[src/rtl/pwm_pkg.sv]
// pwm_pkg: shared types and constants for the multi-channel PWM block.
//   pwm_mode_e : edge-aligned / center-aligned counting mode
//   pwm_dir_e  : counter direction, only meaningful in center mode
//   PWM_WIDTH  : default counter/period/duty width
package pwm_pkg;

  localparam int unsigned PWM_WIDTH = 8;

  typedef enum logic {
    PWM_MODE_EDGE   = 1'b0,
    PWM_MODE_CENTER = 1'b1
  } pwm_mode_e;

  typedef enum logic {
    DIR_UP   = 1'b0,
    DIR_DOWN = 1'b1
  } pwm_dir_e;

endpackage

[src/rtl/pwm_multi_channel.sv]
// pwm_channel: one compare channel of pwm_multi.
// Holds the duty shadow register, compares it against the counter value that
// will be present after the current edge, and registers the polarity-adjusted
// output so pwm_out lines up with count with no lag.
// Ports:
//   clock, resetPWM : rising-edge clock, async active-high reset
//   capture         : shadow update strobe from the top-level handshake
//   duty_in         : this channel's new duty value
//   count_nxt       : counter value after this edge
//   run             : enable as sampled on this edge; 0 forces inactive
//   pzero           : period will be 0 after this edge; forces inactive
//   pwm_out         : registered output, POLARITY when inactive
module pwm_channel
  import pwm_pkg::*;
#(
  parameter int unsigned WIDTH    = PWM_WIDTH,
  parameter logic        POLARITY = 1'b0
) (
  input  logic             clock,
  input  logic             resetPWM,
  input  logic             capture,
  input  logic [WIDTH-1:0] duty_in,
  input  logic [WIDTH-1:0] count_nxt,
  input  logic             run,
  input  logic             pzero,
  output logic             pwm_out
);

  logic [WIDTH-1:0] r_duty_sh;
  logic [WIDTH-1:0] w_duty_nxt;
  logic             w_active;
  logic             r_pwm;

  // The compare uses the post-edge duty so a newly captured value takes
  // effect on the very first cycle of the new period.
  always_comb begin
    w_duty_nxt = capture ? duty_in : r_duty_sh;
    w_active   = run && !pzero && (count_nxt < w_duty_nxt);
  end

  always_ff @(posedge clock or posedge resetPWM) begin
    if (resetPWM) begin
      r_duty_sh <= '0;
      r_pwm     <= POLARITY;
    end else begin
      r_duty_sh <= w_duty_nxt;
      r_pwm     <= w_active ^ POLARITY;
    end
  end

  assign pwm_out = r_pwm;

endmodule

[src/rtl/pwm_multi.sv]
// pwm_multi: multi-channel PWM generator.
// One shared period counter (edge- or center-aligned) drives CHANNELS compare
// channels. Period, duty and mode are double-buffered; shadows are reloaded
// only at a period boundary (or at once while disabled) through a level
// load_req / one-cycle load_ack handshake.
// Ports:
//   clock      : rising-edge clock
//   resetPWM   : asynchronous, active-high reset
//   enable     : run/stop level; 0 holds count at 0 and outputs inactive
//   load_req   : host request to capture period_in/duty_in/mode_in
//   load_ack   : one-cycle pulse during the first cycle after capture
//   mode_in    : 0 = edge-aligned, 1 = center-aligned
//   period_in  : new period P
//   duty_in    : new duties, channel i in [i*WIDTH +: WIDTH]
//   count      : current counter value
//   period_end : high during the boundary cycle while enabled
//   pwm_out    : registered PWM outputs (POLARITY bit set = active-low)
module pwm_multi
  import pwm_pkg::*;
#(
  parameter int unsigned          CHANNELS       = 4,
  parameter int unsigned          WIDTH          = PWM_WIDTH,
  parameter logic [WIDTH-1:0]     DEFAULT_PERIOD = WIDTH'(10),
  parameter logic [CHANNELS-1:0]  POLARITY       = '0
) (
  input  logic                      clock,
  input  logic                      resetPWM,
  input  logic                      enable,
  input  logic                      load_req,
  output logic                      load_ack,
  input  logic                      mode_in,
  input  logic [WIDTH-1:0]          period_in,
  input  logic [CHANNELS*WIDTH-1:0] duty_in,
  output logic [WIDTH-1:0]          count,
  output logic                      period_end,
  output logic [CHANNELS-1:0]       pwm_out
);

  logic [WIDTH-1:0] r_count;
  logic [WIDTH-1:0] r_period_sh;
  pwm_dir_e         r_dir;
  pwm_mode_e        r_mode_sh;
  logic             r_load_ack;

  logic [WIDTH-1:0] w_count_nxt;
  pwm_dir_e         w_dir_nxt;
  logic [WIDTH-1:0] w_last;
  logic             w_pzero;
  logic             w_pzero_nxt;
  logic             w_boundary;
  logic             w_capture;

  always_comb begin
    w_pzero  = (r_period_sh == '0);
    w_last   = r_period_sh - WIDTH'(1);

    // P==0 reports a boundary every cycle so a reload can always get in.
    if (w_pzero) begin
      w_boundary = 1'b1;
    end else if (r_mode_sh == PWM_MODE_EDGE) begin
      w_boundary = (r_count == w_last);
    end else begin
      w_boundary = (r_count == '0) && (r_dir == DIR_DOWN);
    end

    w_capture = load_req && (!enable || w_boundary);

    w_count_nxt = r_count;
    w_dir_nxt   = r_dir;
    if (!enable || w_capture || w_pzero) begin
      w_count_nxt = '0;
      w_dir_nxt   = DIR_UP;
    end else if (r_mode_sh == PWM_MODE_EDGE) begin
      w_count_nxt = (r_count == w_last) ? '0 : r_count + WIDTH'(1);
      w_dir_nxt   = DIR_UP;
    end else if (r_dir == DIR_UP) begin
      // Center mode dwells one extra cycle at each end while turning round.
      if (r_count == w_last) begin
        w_dir_nxt = DIR_DOWN;
      end else begin
        w_count_nxt = r_count + WIDTH'(1);
      end
    end else begin
      if (r_count == '0) begin
        w_dir_nxt = DIR_UP;
      end else begin
        w_count_nxt = r_count - WIDTH'(1);
      end
    end

    w_pzero_nxt = w_capture ? (period_in == '0) : w_pzero;
  end

  always_ff @(posedge clock or posedge resetPWM) begin
    if (resetPWM) begin
      r_count     <= '0;
      r_dir       <= DIR_UP;
      r_period_sh <= DEFAULT_PERIOD;
      r_mode_sh   <= PWM_MODE_EDGE;
      r_load_ack  <= 1'b0;
    end else begin
      r_count    <= w_count_nxt;
      r_dir      <= w_dir_nxt;
      r_load_ack <= w_capture;
      if (w_capture) begin
        r_period_sh <= period_in;
        r_mode_sh   <= pwm_mode_e'(mode_in);
      end
    end
  end

  for (genvar gi = 0; gi < CHANNELS; gi++) begin : g_ch
    pwm_channel #(
      .WIDTH    (WIDTH),
      .POLARITY (POLARITY[gi])
    ) u_ch (
      .clock     (clock),
      .resetPWM  (resetPWM),
      .capture   (w_capture),
      .duty_in   (duty_in[gi*WIDTH +: WIDTH]),
      .count_nxt (w_count_nxt),
      .run       (enable),
      .pzero     (w_pzero_nxt),
      .pwm_out   (pwm_out[gi])
    );
  end

  assign count      = r_count;
  assign load_ack   = r_load_ack;
  assign period_end = enable && w_boundary;

endmodule

[config.mk]
export PLATFORM = asap7
export DESIGN_NAME = pwm_multi
export DESIGN_NICKNAME = d
export VERILOG_FILES = /design/src/rtl/pwm_pkg.sv /design/src/rtl/pwm_multi_channel.sv /design/src/rtl/pwm_multi.sv
export SDC_FILE = /design/constraint.sdc
export NUM_CORES = 1
export LEC_CHECK = 0
export BUFFER_PORTS_ARGS = -buffer_cell BUFx2_ASAP7_75t_R
export CAP_MARGIN = 20
export CORE_MARGIN = 2
export CORE_UTILIZATION = 35
export CORNER = TC
export CTS_CLUSTER_SIZE = 16
export DETAILED_ROUTE_END_ITERATION = 10
export GPL_TIMING_DRIVEN = 0
export PLACE_DENSITY = 0.53
export SLEW_MARGIN = 25
export SYNTH_ARGS = -nofsm -noshare
export SYNTH_HDL_FRONTEND = slang
export SYNTH_SLANG_ARGS = --single-unit
[constraint.sdc]
# times in ps, capacitances in fF
create_clock -name clock -period 1090 [get_ports clock]
set_input_delay 54.5 -clock clock [delete_from_list [all_inputs] [get_ports clock]]
set_output_delay 54.5 -clock clock [all_outputs]
set_load 1 [all_outputs]
### Word-level counts from Yosys, hierarchy flattened

Cells that the tools add are included.

| storage, ports and cells | value |
|---|---|
| register bits after elaboration | 55 |
| input port bits | 45 |
| output and inout port bits | 14 |
| word-level logic and storage cells | 55 |

| cells by class | value |
|---|---|
| order comparisons | 4 |
| equality and inequality tests | 1 |
| muxes and demuxes | 18 |
| reduce and logical (&&, ||, !) cells | 16 |
| add/subtract/negate cells | 3 |

Operators by type and width:

| kind | count |
|---|---|
| 8-bit 2-to-1 mux | 10 |
| 8-bit < comparator | 4 |
| 8-bit zero test | 3 |
| 8-bit by 1-bit subtractor with 8-bit output (second input constant) | 2 |
| 8-bit by 1-bit adder with 8-bit output (second input constant) | 1 |
| 8-bit equality test | 1 |
| 1-bit logical AND | 8 |
| 1-bit 2-to-1 mux | 8 |
| 1-bit logical OR | 3 |
| 1-bit zero test | 2 |

### Depth between registers and ports, before layout

Gate-level depths: netlist (run 1).

| logic depth | value |
|---|---|
| word-level depth | 11 |
| gate-level depth with buffers | 13 |

### By module

From an unflattened synthesis (run 1), not the netlist that was laid out.

| unflattened totals | value |
|---|---|
| cell total of the unflattened synthesis | 445 |
| area total of the unflattened synthesis | 59.822 sq um |

Modules (own cells, without submodules):

| module | seq. area each (sq um) | area an instance (sq um) | cells an instance | times used |
|---|---|---|---|---|
| pwm_channel | 3.412 | 9.185 | 67 | 4 |
| pwm_multi | 7.203 | 23.080 | 177 | 1 |

### Worst setup path before layout (run 1)

OpenSTA, ideal clock, no wires.

| timing | value |
|---|---|
| path type | reg2reg |
| start | reg r_period_sh[2] |
| end | reg g_ch[3].u_ch.r_pwm |
| arrival | 428.6 ps |
| setup slack | 653.1 ps |
| stages on the path, launching flop included | 12 |
| cells stage by stage | DFFASRHQNx1 > AND4x2 > AND2x2 > XNOR2x2 > AO21x1 > BUFx6f > OA21x2 > OR3x1 > AO21x1 > AO222x2 > OA221x2 > OA21x2 |

| between the ends | value |
|---|---|
| word-level cells in the longest chain between the ends | 11 |
| elaborated cells between the ends (all ways) | 20 |
| classes of those cells | add/sub (1); order compare (1); eq/ne (1); mux (9); reduce/logical (8) |

RTL lines:

| what | line | RTL |
|---|---|---|
| start, declared | pwm_multi.sv:40 | `logic [WIDTH-1:0] r_period_sh;` |
| start signal, assigned | pwm_multi.sv:106 | `r_period_sh <= period_in;` |
| 8-bit by 1-bit subtractor with 8-bit output | pwm_multi.sv:55 | `w_last = r_period_sh - WIDTH'(1);` |
| 8-bit equality test | pwm_multi.sv:61, pwm_multi.sv:74, pwm_multi.sv:78 |  |
| 1-bit 2-to-1 mux | pwm_multi.sv:60 | `end else if (r_mode_sh == PWM_MODE_EDGE) begin` |
| 1-bit 2-to-1 mux | pwm_multi.sv:58 | `if (w_pzero) begin` |
| 1-bit logical OR | pwm_multi.sv:66 | `w_capture = load_req && (!enable \|\| w_boundary);` |
| 1-bit logical AND | pwm_multi.sv:66 |  |
| 1-bit logical OR (2 in series) | pwm_multi.sv:70 | `if (!enable \|\| w_capture \|\| w_pzero) begin` |
| 8-bit 2-to-1 mux | pwm_multi.sv:70 |  |
| 8-bit < comparator | pwm_multi_channel.sv:38 | `w_active = run && !pzero && (count_nxt < w_duty_nxt);` |
| 1-bit logical AND * | pwm_multi_channel.sv:38 |  |
| via g_ch[3].u_ch.w_active | pwm_multi_channel.sv:31 | `logic w_active;` |
| end signal, assigned | pwm_multi_channel.sv:47 | `r_pwm <= w_active ^ POLARITY;` |
| end, declared | pwm_multi_channel.sv:32 | `logic r_pwm;` |

The timed path passes the listed nets; every way through them passes the cells marked *.
A chain may end at the register's enable or synchronous reset.

### Worst setup path after layout (run 1)

| timing | value |
|---|---|
| start | reg r_period_sh[2] |
| end | reg g_ch[0].u_ch.r_pwm |

| between the ends | value |
|---|---|
| word-level cells in the longest chain between the ends | 11 |
| elaborated cells between the ends (all ways) | 20 |
| classes of those cells | add/sub (1); order compare (1); eq/ne (1); mux (9); reduce/logical (8) |

RTL lines:

| what | line |
|---|---|
| 8-bit by 1-bit subtractor with 8-bit output | pwm_multi.sv:55 |
| 8-bit equality test | pwm_multi.sv:61, pwm_multi.sv:74, pwm_multi.sv:78 |
| 1-bit 2-to-1 mux | pwm_multi.sv:60 |
| 1-bit 2-to-1 mux | pwm_multi.sv:58 |
| 1-bit logical OR | pwm_multi.sv:66 |
| 1-bit logical AND | pwm_multi.sv:66 |
| 1-bit logical OR (2 in series) | pwm_multi.sv:70 |
| 8-bit 2-to-1 mux | pwm_multi.sv:70 |
| 8-bit < comparator | pwm_multi_channel.sv:38 |
| 1-bit logical AND * | pwm_multi_channel.sv:38 |
| via g_ch[0].u_ch.w_active | pwm_multi_channel.sv:31 |
| end signal, assigned | pwm_multi_channel.sv:47 |
| end, declared | pwm_multi_channel.sv:32 |

Marked as above.

==> out/results.ini, run 1 <==
[timing]
report.final.slew_viol_count=0
worst_pin_slew_ps=96.4
fin_tns_setup_ps=0
hold_viol=0
timing.final.crit_share_pct=45.2
relSlewSlack_pct=69.9
rsz0062_at_grt=false
setup_viol=0
clock_skew_ps=4.66
fmax_ghz=2.03
period_needed_ps=492
holdWs_ps=7.58
finalWorstSetupSlack_ps=598

[worst_setup_path]
critPathMaxFanout=10
setup.worst_path.end=g_ch[0].u_ch.pwm_out$_DFF_PP0_
cp-end-kind=flop
r2r_setup_slack_ps=598
r2r-start=r_period_sh[2]$_DFFE_PP0P_
worstSetupPathType=reg -> reg
rr_worst_depth=12
critPathLaunch=r_period_sh[2]$_DFFE_PP0P_
cp.required_ps=1134
critical_path_arrival_ps=537
timing.rr.end=g_ch[0].u_ch.pwm_out$_DFF_PP0_
startpoint_type=flop

[floorplan]
num_rows=48
io_pins=59
die_width_um=17.2
initial_core_util_pct=35.7
coreArea_um2=170
dieHeight_um=17.2
dieArea_um2=295

[drt]
remaining_drc_errors=0
firstDrtPassIters=4
first_iter_violations=110
drt-total-wl_um=1600
vias=4780
viasPerCell=7.09
ant_nets=0
wl_per_cell_um=2.37

[clock_network]
cts_sinks=55
clock_latency_ps=62
cts-root-buf=BUFx4
tritoncts=done
cts_made_buffers=5
h-tree-depth=2
cts_max_path_buffers=2
cts_setup_buffers=0
cts_hold_buffers=0
ctsResizeCount=0
clkTransAtPathRegs_ps=30

[synth]
async_flop_share_pct=100
yosys.area_share.xor_xnor_pct=5.33
synthesis.instances=456
synthFlopType=DFFASRHQNx1
synth_warnings=1
syn_avg_cell_area_um2=0.133
synth-seq-area-share_pct=34.3
synth_compound_area_share_pct=28.0
netlist_area_um2=60.8
synthTopCellsByCount=INVx1 (66), DFFASRHQNx1 (55), OA21x2 (39), AO21x1 (32), AND3x1 (28)
synth.largest_area_cell=DFFASRHQNx1
ys_types=46
synthTopCellsByArea=DFFASRHQNx1 (34%), OA21x2 (6.5%), INVx1 (4.7%)
ys_ff_latch=55
synth_fa_ha_area_share_pct=1.30
synth_comb_area_leader=compound AO/OA/AOI/OAI gates
synth_top_area_share_pct=34.3
synth-simple-area-share_pct=21.0
synth.most_common_cell=INVx1

[run]
drv_cap=0

[final_layout]
drive_gt1_share_pct=37.4
n_antenna_cell=0
syn2layout_area_growth_pct=18.3
nets=622

[power_and_ir_drop]
pwr-share-seq_pct=34.1
power_leakage_uw=0.0527
power.share.switching_pct=37.7
p_switching_uw=94.2
p_int_uw=155
clockPowerShare_pct=15.7
power_per_cell_area_mw_per_mm2=3470
p_total_uw=250
peakVddDrop_v=0.000843
p_comb_share_pct=50.2

[placement]
hpwlAfterDp_um=1230
dpl_worst_slack_ps=604
gp_congestion=0.578
port_buffers=58

[worst_hold_path]
hold_class=in -> async

[global_route]
grt_usage_pct=6.33
grt_max_degree=23
overflow=0
grt_pass1_wl_um=2390
grt_pass1_vias=4195

[run_status]
outcome=finished clean

cell families after synthesis:
logic type | Yosys count
DFF | 55
and+or+nand+nor | 128
adders and majority gates | 6
buffers and inverters | 104
other | 1
xor gates and xnor gates | 20
AOI/OAI and AO/OA | 142
placed cells by master, fill, tap and decap left out, drive strengths merged, types with 5 or more instances in the layout:
master       n
AND2        12
AND3        28
AND4        12
AO21        34
AO221       10
AOI21       10
AOI22        6
BUF        103
DFFASRHQN   55
INV         69
MAJ          6
NAND2       22
NOR2         7
OA21        39
OA211        6
OA22         5
OAI21       15
OR3         19
OR4         14
TIEHI       55
XNOR2       12
XOR2         8
power groups by stage:
stage | logic [uW] | clock network [uW] | registers, uW
2_1_floorplan | 106 | 0 | 85.4
4_1_cts | 125 | 40.3 | 85.0
3_3_place_gp | 124 | 0 | 86.9
5_1_grt | 131 | 42.1 | 85.9
6_report | 125 | 39.2 | 85.0
3_5_place_dp | 125 | 0 | 86.9
metal layers:
metal  vias up  GRT usage [%]  wire length, um  share of wire, %
M3         261           12.7              785                49
M1        1778              -                -                 -
M4          45           1.56              116               7.3
M7           -              0                0                 0
M6           0              0                0                 0
M5           0           1.73               52               3.3
M2        2696           14.6              643                40
metrics by stage:
stage	std cells	utilization (%)	area, um2
2_1_floorplan	510	-	63.1
3_3_place_gp	664	41.3	70.2
3_5_place_dp	666	41.6	70.8
4_1_cts	674	42.3	71.9
5_1_grt	674	42.3	71.9
6_report	674	42.3	71.9
flip-flops by register name, indices dropped and copies added, names as in the netlist:
| signal | count |
|---|---|
| count | 8 |
| g_ch.u_ch.pwm_out | 4 |
| g_ch.u_ch.r_duty_sh | 32 |
| load_ack | 1 |
| r_dir | 1 |
| r_mode_sh | 1 |
| r_period_sh | 8 |
area by class of cell:
cell class	count	area, um2
inverters	69	3.08
multi-input cells	296	33.8
plain buffers	35	3.03
repair buffers	60	4.81
tie cells	55	2.41
fillers	866	98.2
clock buffers	8	1.12
flip-flops and latches	55	20.8
well taps	96	2.80
worst min path at each step:
stage,from,to,slack [ps],cells past startpoint
6_report,resetPWM,r_period_sh[5]$_DFFE_PP0P_,8,2
4_1_cts,resetPWM,r_period_sh[5]$_DFFE_PP0P_,5,2
5_1_grt,resetPWM,r_period_sh[5]$_DFFE_PP0P_,5,2
3_3_place_gp,g_ch[3].u_ch.r_duty_sh[3]$_DFF_PP0_,g_ch[3].u_ch.r_duty_sh[3]$_DFF_PP0_,59,1
2_1_floorplan,g_ch[3].u_ch.r_duty_sh[2]$_DFF_PP0_,g_ch[3].u_ch.r_duty_sh[2]$_DFF_PP0_,57,1
3_5_place_dp,g_ch[3].u_ch.r_duty_sh[2]$_DFF_PP0_,g_ch[3].u_ch.r_duty_sh[2]$_DFF_PP0_,60,1
critical path, cell delays in order, from the launching register on:
cell	delay [ps]
DFFASRHQNx1	86
AND4x2	54
AND2x2	26
XNOR2x2	37
AOI21x1	32
AO21x2	46
NAND2x2	18
BUFx3	32
BUFx3	33
AO21x1	30
AO221x1	35
AOI22x1	15
OA21x2	26
No activity file was read; power rests on OpenSTA's default activity.
==> run 2, diff against run 1 <==
PLACE_DENSITY = 0.54   (was 0.53)
clock period = 427 ps   (was 1090 ps; I/O delays follow)
==> out/results.ini, run 2 (same netlist as run 1, synthesis figures left out) <==
[worst_setup_path]
critPathMaxStageDelay_ps=72  ; was 86 ps
r2r_setup_slack_ps=-16  ; was 598 ps
crit_path_top_delay_cell=DFFASRHQNx1  ; unchanged
timing.rr.end=g_ch[1].u_ch.pwm_out$_DFF_PP0_  ; was g_ch[0].u_ch.pwm_out$_DFF_PP0_
startpoint_type=flop  ; unchanged
critical_path_arrival_ps=498  ; was 537 ps
critPathLaunch=count[4]$_DFF_PP0_  ; was r_period_sh[2]$_DFFE_PP0P_
cp-end-kind=flop  ; unchanged
cp.required_ps=482  ; was 1134 ps
setup.worst_path.end=g_ch[1].u_ch.pwm_out$_DFF_PP0_  ; was g_ch[0].u_ch.pwm_out$_DFF_PP0_
critPathMaxFanout=10  ; unchanged
crit_top_cell=OA21x2  ; was BUFx3
worstSetupPathType=reg -> reg  ; unchanged
cp_cell_sequence=BUFx3, OR5x1, OR2x2, OA211x2, OA21x2, AO221x1, NAND2x2, INVx2, XNOR2x1, OR4x1, OA21x2  ; was AND4x2, AND2x2, XNOR2x2, AOI21x1, AO21x2, NAND2x2, BUFx3, BUFx3, AO21x1, AO221x1, AOI22x1, OA21x2
r2r-start=count[4]$_DFF_PP0_  ; was r_period_sh[2]$_DFFE_PP0P_
rr_worst_depth=11  ; was 12

[drt]
m4WireLength_um=114  ; was 116 um
firstDrtPassIters=4  ; unchanged
first_iter_violations=168  ; was 110
remaining_drc_errors=0  ; unchanged
wl_m3_um=822  ; was 785 um
vias=5099  ; was 4780
wl_per_cell_um=2.19  ; was 2.37 um
viasPerCell=6.81  ; was 7.09
ant_nets=0  ; unchanged
drt-total-wl_um=1640  ; was 1600 um
wl_m2_um=649  ; was 643 um

[placement]
gp_congestion=0.586  ; was 0.578
port_buffers=58  ; unchanged
dpl_cell_area_um2=70.8  ; about the same
dpl_worst_slack_ps=-50.2  ; was 604 ps
hpwlAfterDp_um=1240  ; was 1230 um

[timing]
setup_viol=4  ; was 0
finalWorstSetupSlack_ps=-16.2  ; was 598 ps
rsz0062_at_grt=true  ; was false
fin_tns_setup_ps=-55.2  ; was 0 ps
relSlewSlack_pct=67.7  ; was 69.9%
hold_viol=0  ; unchanged
fmax_ghz=2.26  ; was 2.03 GHz
timing.final.crit_share_pct=104  ; was 45.2%
report.final.slew_viol_count=0  ; unchanged
period_needed_ps=443  ; was 492 ps
worst_pin_slew_ps=103  ; was 96.4 ps
clock_skew_ps=4.64  ; was 4.66 ps

[power_and_ir_drop]
power_per_cell_area_mw_per_mm2=8510  ; was 3470 mW/mm2
p_total_uw=675  ; was 250 uW
power_leakage_uw=0.0635  ; was 0.0527 uW
peakVddDrop_v=0.00209  ; was 0.000843 V

[global_route]
grt_max_degree=24  ; was 23
grt_pass1_wl_um=2520  ; was 2390 um
overflow=0  ; unchanged
grt_pass1_vias=4791  ; was 4195
grt_usage_pct=6.55  ; was 6.33%

[final_layout]
syn2layout_area_growth_pct=30.4  ; was 18.3%
final_cell_mix=BUFx2 (111), INVx1 (65), DFFASRHQNx1 (55), TIEHIx1 (55), OA21x2 (39)  ; was BUFx2 (80), INVx1 (65), DFFASRHQNx1 (55), TIEHIx1 (55), OA21x2 (39)
layout_commonest_cell=BUFx2  ; unchanged
final_cell_area_um2=79.2  ; was 71.9 um2
largest_reg_flops=32  ; unchanged
nets=698  ; was 622
n_antenna_cell=0  ; unchanged
largest_register=g_ch.u_ch.r_duty_sh  ; unchanged
drive_gt1_share_pct=45.9  ; was 37.4%

[run_status]
outcome=finished, violations left  ; was finished clean
violations=setup timing

[clock_network]
cts-root-buf=BUFx4  ; unchanged
h-tree-depth=2  ; unchanged
tritoncts=done  ; unchanged
cts_max_path_buffers=2  ; unchanged
cts_sinks=55  ; unchanged
cts_made_buffers=5  ; unchanged
clock_latency_ps=60  ; was 62 ps
clkTransAtPathRegs_ps=29  ; was 30 ps

[worst_hold_path]
hold_class=in -> reg  ; was in -> async

[floorplan]
coreArea_um2=170  ; unchanged
dieArea_um2=295  ; unchanged
io_pins=59  ; unchanged
die_width_um=17.2  ; unchanged
initial_core_util_pct=35.7  ; unchanged
dieHeight_um=17.2  ; unchanged
num_rows=48  ; unchanged

[run]
drv_cap=0  ; unchanged

==> run 2: cell count changes in the layout (fill, tap and decap cells not counted), moves of 3 or more <==
| cell | before | now |
|---|---|---|
| BUFx2 | 80 | 111 |
| AO21x1 | 32 | 24 |
| BUFx12f | 1 | 4 |
| BUFx3 | 7 | 36 |
| AO21x2 | 2 | 10 |
| BUFx6f | 4 | 15 |
==> run 2: worst max-delay path: cells and delay by family (launching register included) <==
family | cells | cell delay [ps]
AND/OR/NAND/NOR | 4 | 160
AO/OA/AOI/OAI | 4 | 119
flip-flops | 1 | 72
buffers and inverters | 2 | 58
XOR/XNOR | 1 | 25
==> run 2: cell type report <==
class | count | area [um2]
Fill cell | 937 | 90.8
Multi-Input combinational cell | 297 | 34.3
Sequential cell | 55 | 20.8
Timing Repair Buffer | 137 | 11.1
Buffer | 33 | 3.81
Inverter | 69 | 3.09
Tap cell | 96 | 2.80
Tie cell | 55 | 2.41
Clock buffer | 7 | 0.889
==> run 2: worst min-delay path by stage <==
stage / start / endpoint / slack (ps) / cells past startpoint
floorplan: duty_in[12] / g_ch[1].u_ch.r_duty_sh[4]$_DFF_PP0_ / 28 / 2
global placement: duty_in[12] / g_ch[1].u_ch.r_duty_sh[4]$_DFF_PP0_ / 49 / 3
detailed placement: resetPWM / load_ack$_DFF_PP0_ / 48 / 2
CTS: period_in[0] / r_period_sh[0]$_DFFE_PP0P_ / 0.2 / 3
global route: duty_in[13] / g_ch[1].u_ch.r_duty_sh[5]$_DFF_PP0_ / 0.7 / 4
finish: duty_in[7] / g_ch[0].u_ch.r_duty_sh[7]$_DFF_PP0_ / 2 / 4
==> run 2: report_power, final <==
part | switching (uW) | total (uW) | internal (uW)
combinational | 183 | 379 | 196
sequential | 19.9 | 211 | 191
clock | 46.1 | 85.1 | 39.0
==> run 2: per-layer routing <==
metal	share of wire [%]	vias up	track usage, %
M6	0	0	0
M3	50	255	13.8
M7	0	-	0
M4	7.0	53	1.69
M1	-	1931	-
M5	3.2	0	1.69
M2	40	2860	14.4
==> run 2: what timing repair did <==
item	CTS	global route
gates resized for setup	29	5
hold endpoints to repair	48	3
hold buffers	36	3
setup buffers	33	3
gates cloned	3	0
pin swaps	31	11
endpoints found under the setup margin	12	6
==> run 2: stage by stage <==
stage          instances  hold WS [ps]  util [%]
5_1_grt              749         0.692      46.6
4_1_cts              743         0.166      46.3
3_5_place_dp         666          47.8      41.6
2_1_floorplan        510          28.2         -
3_3_place_gp         664          48.7      41.4
6_report             749          2.03      46.6
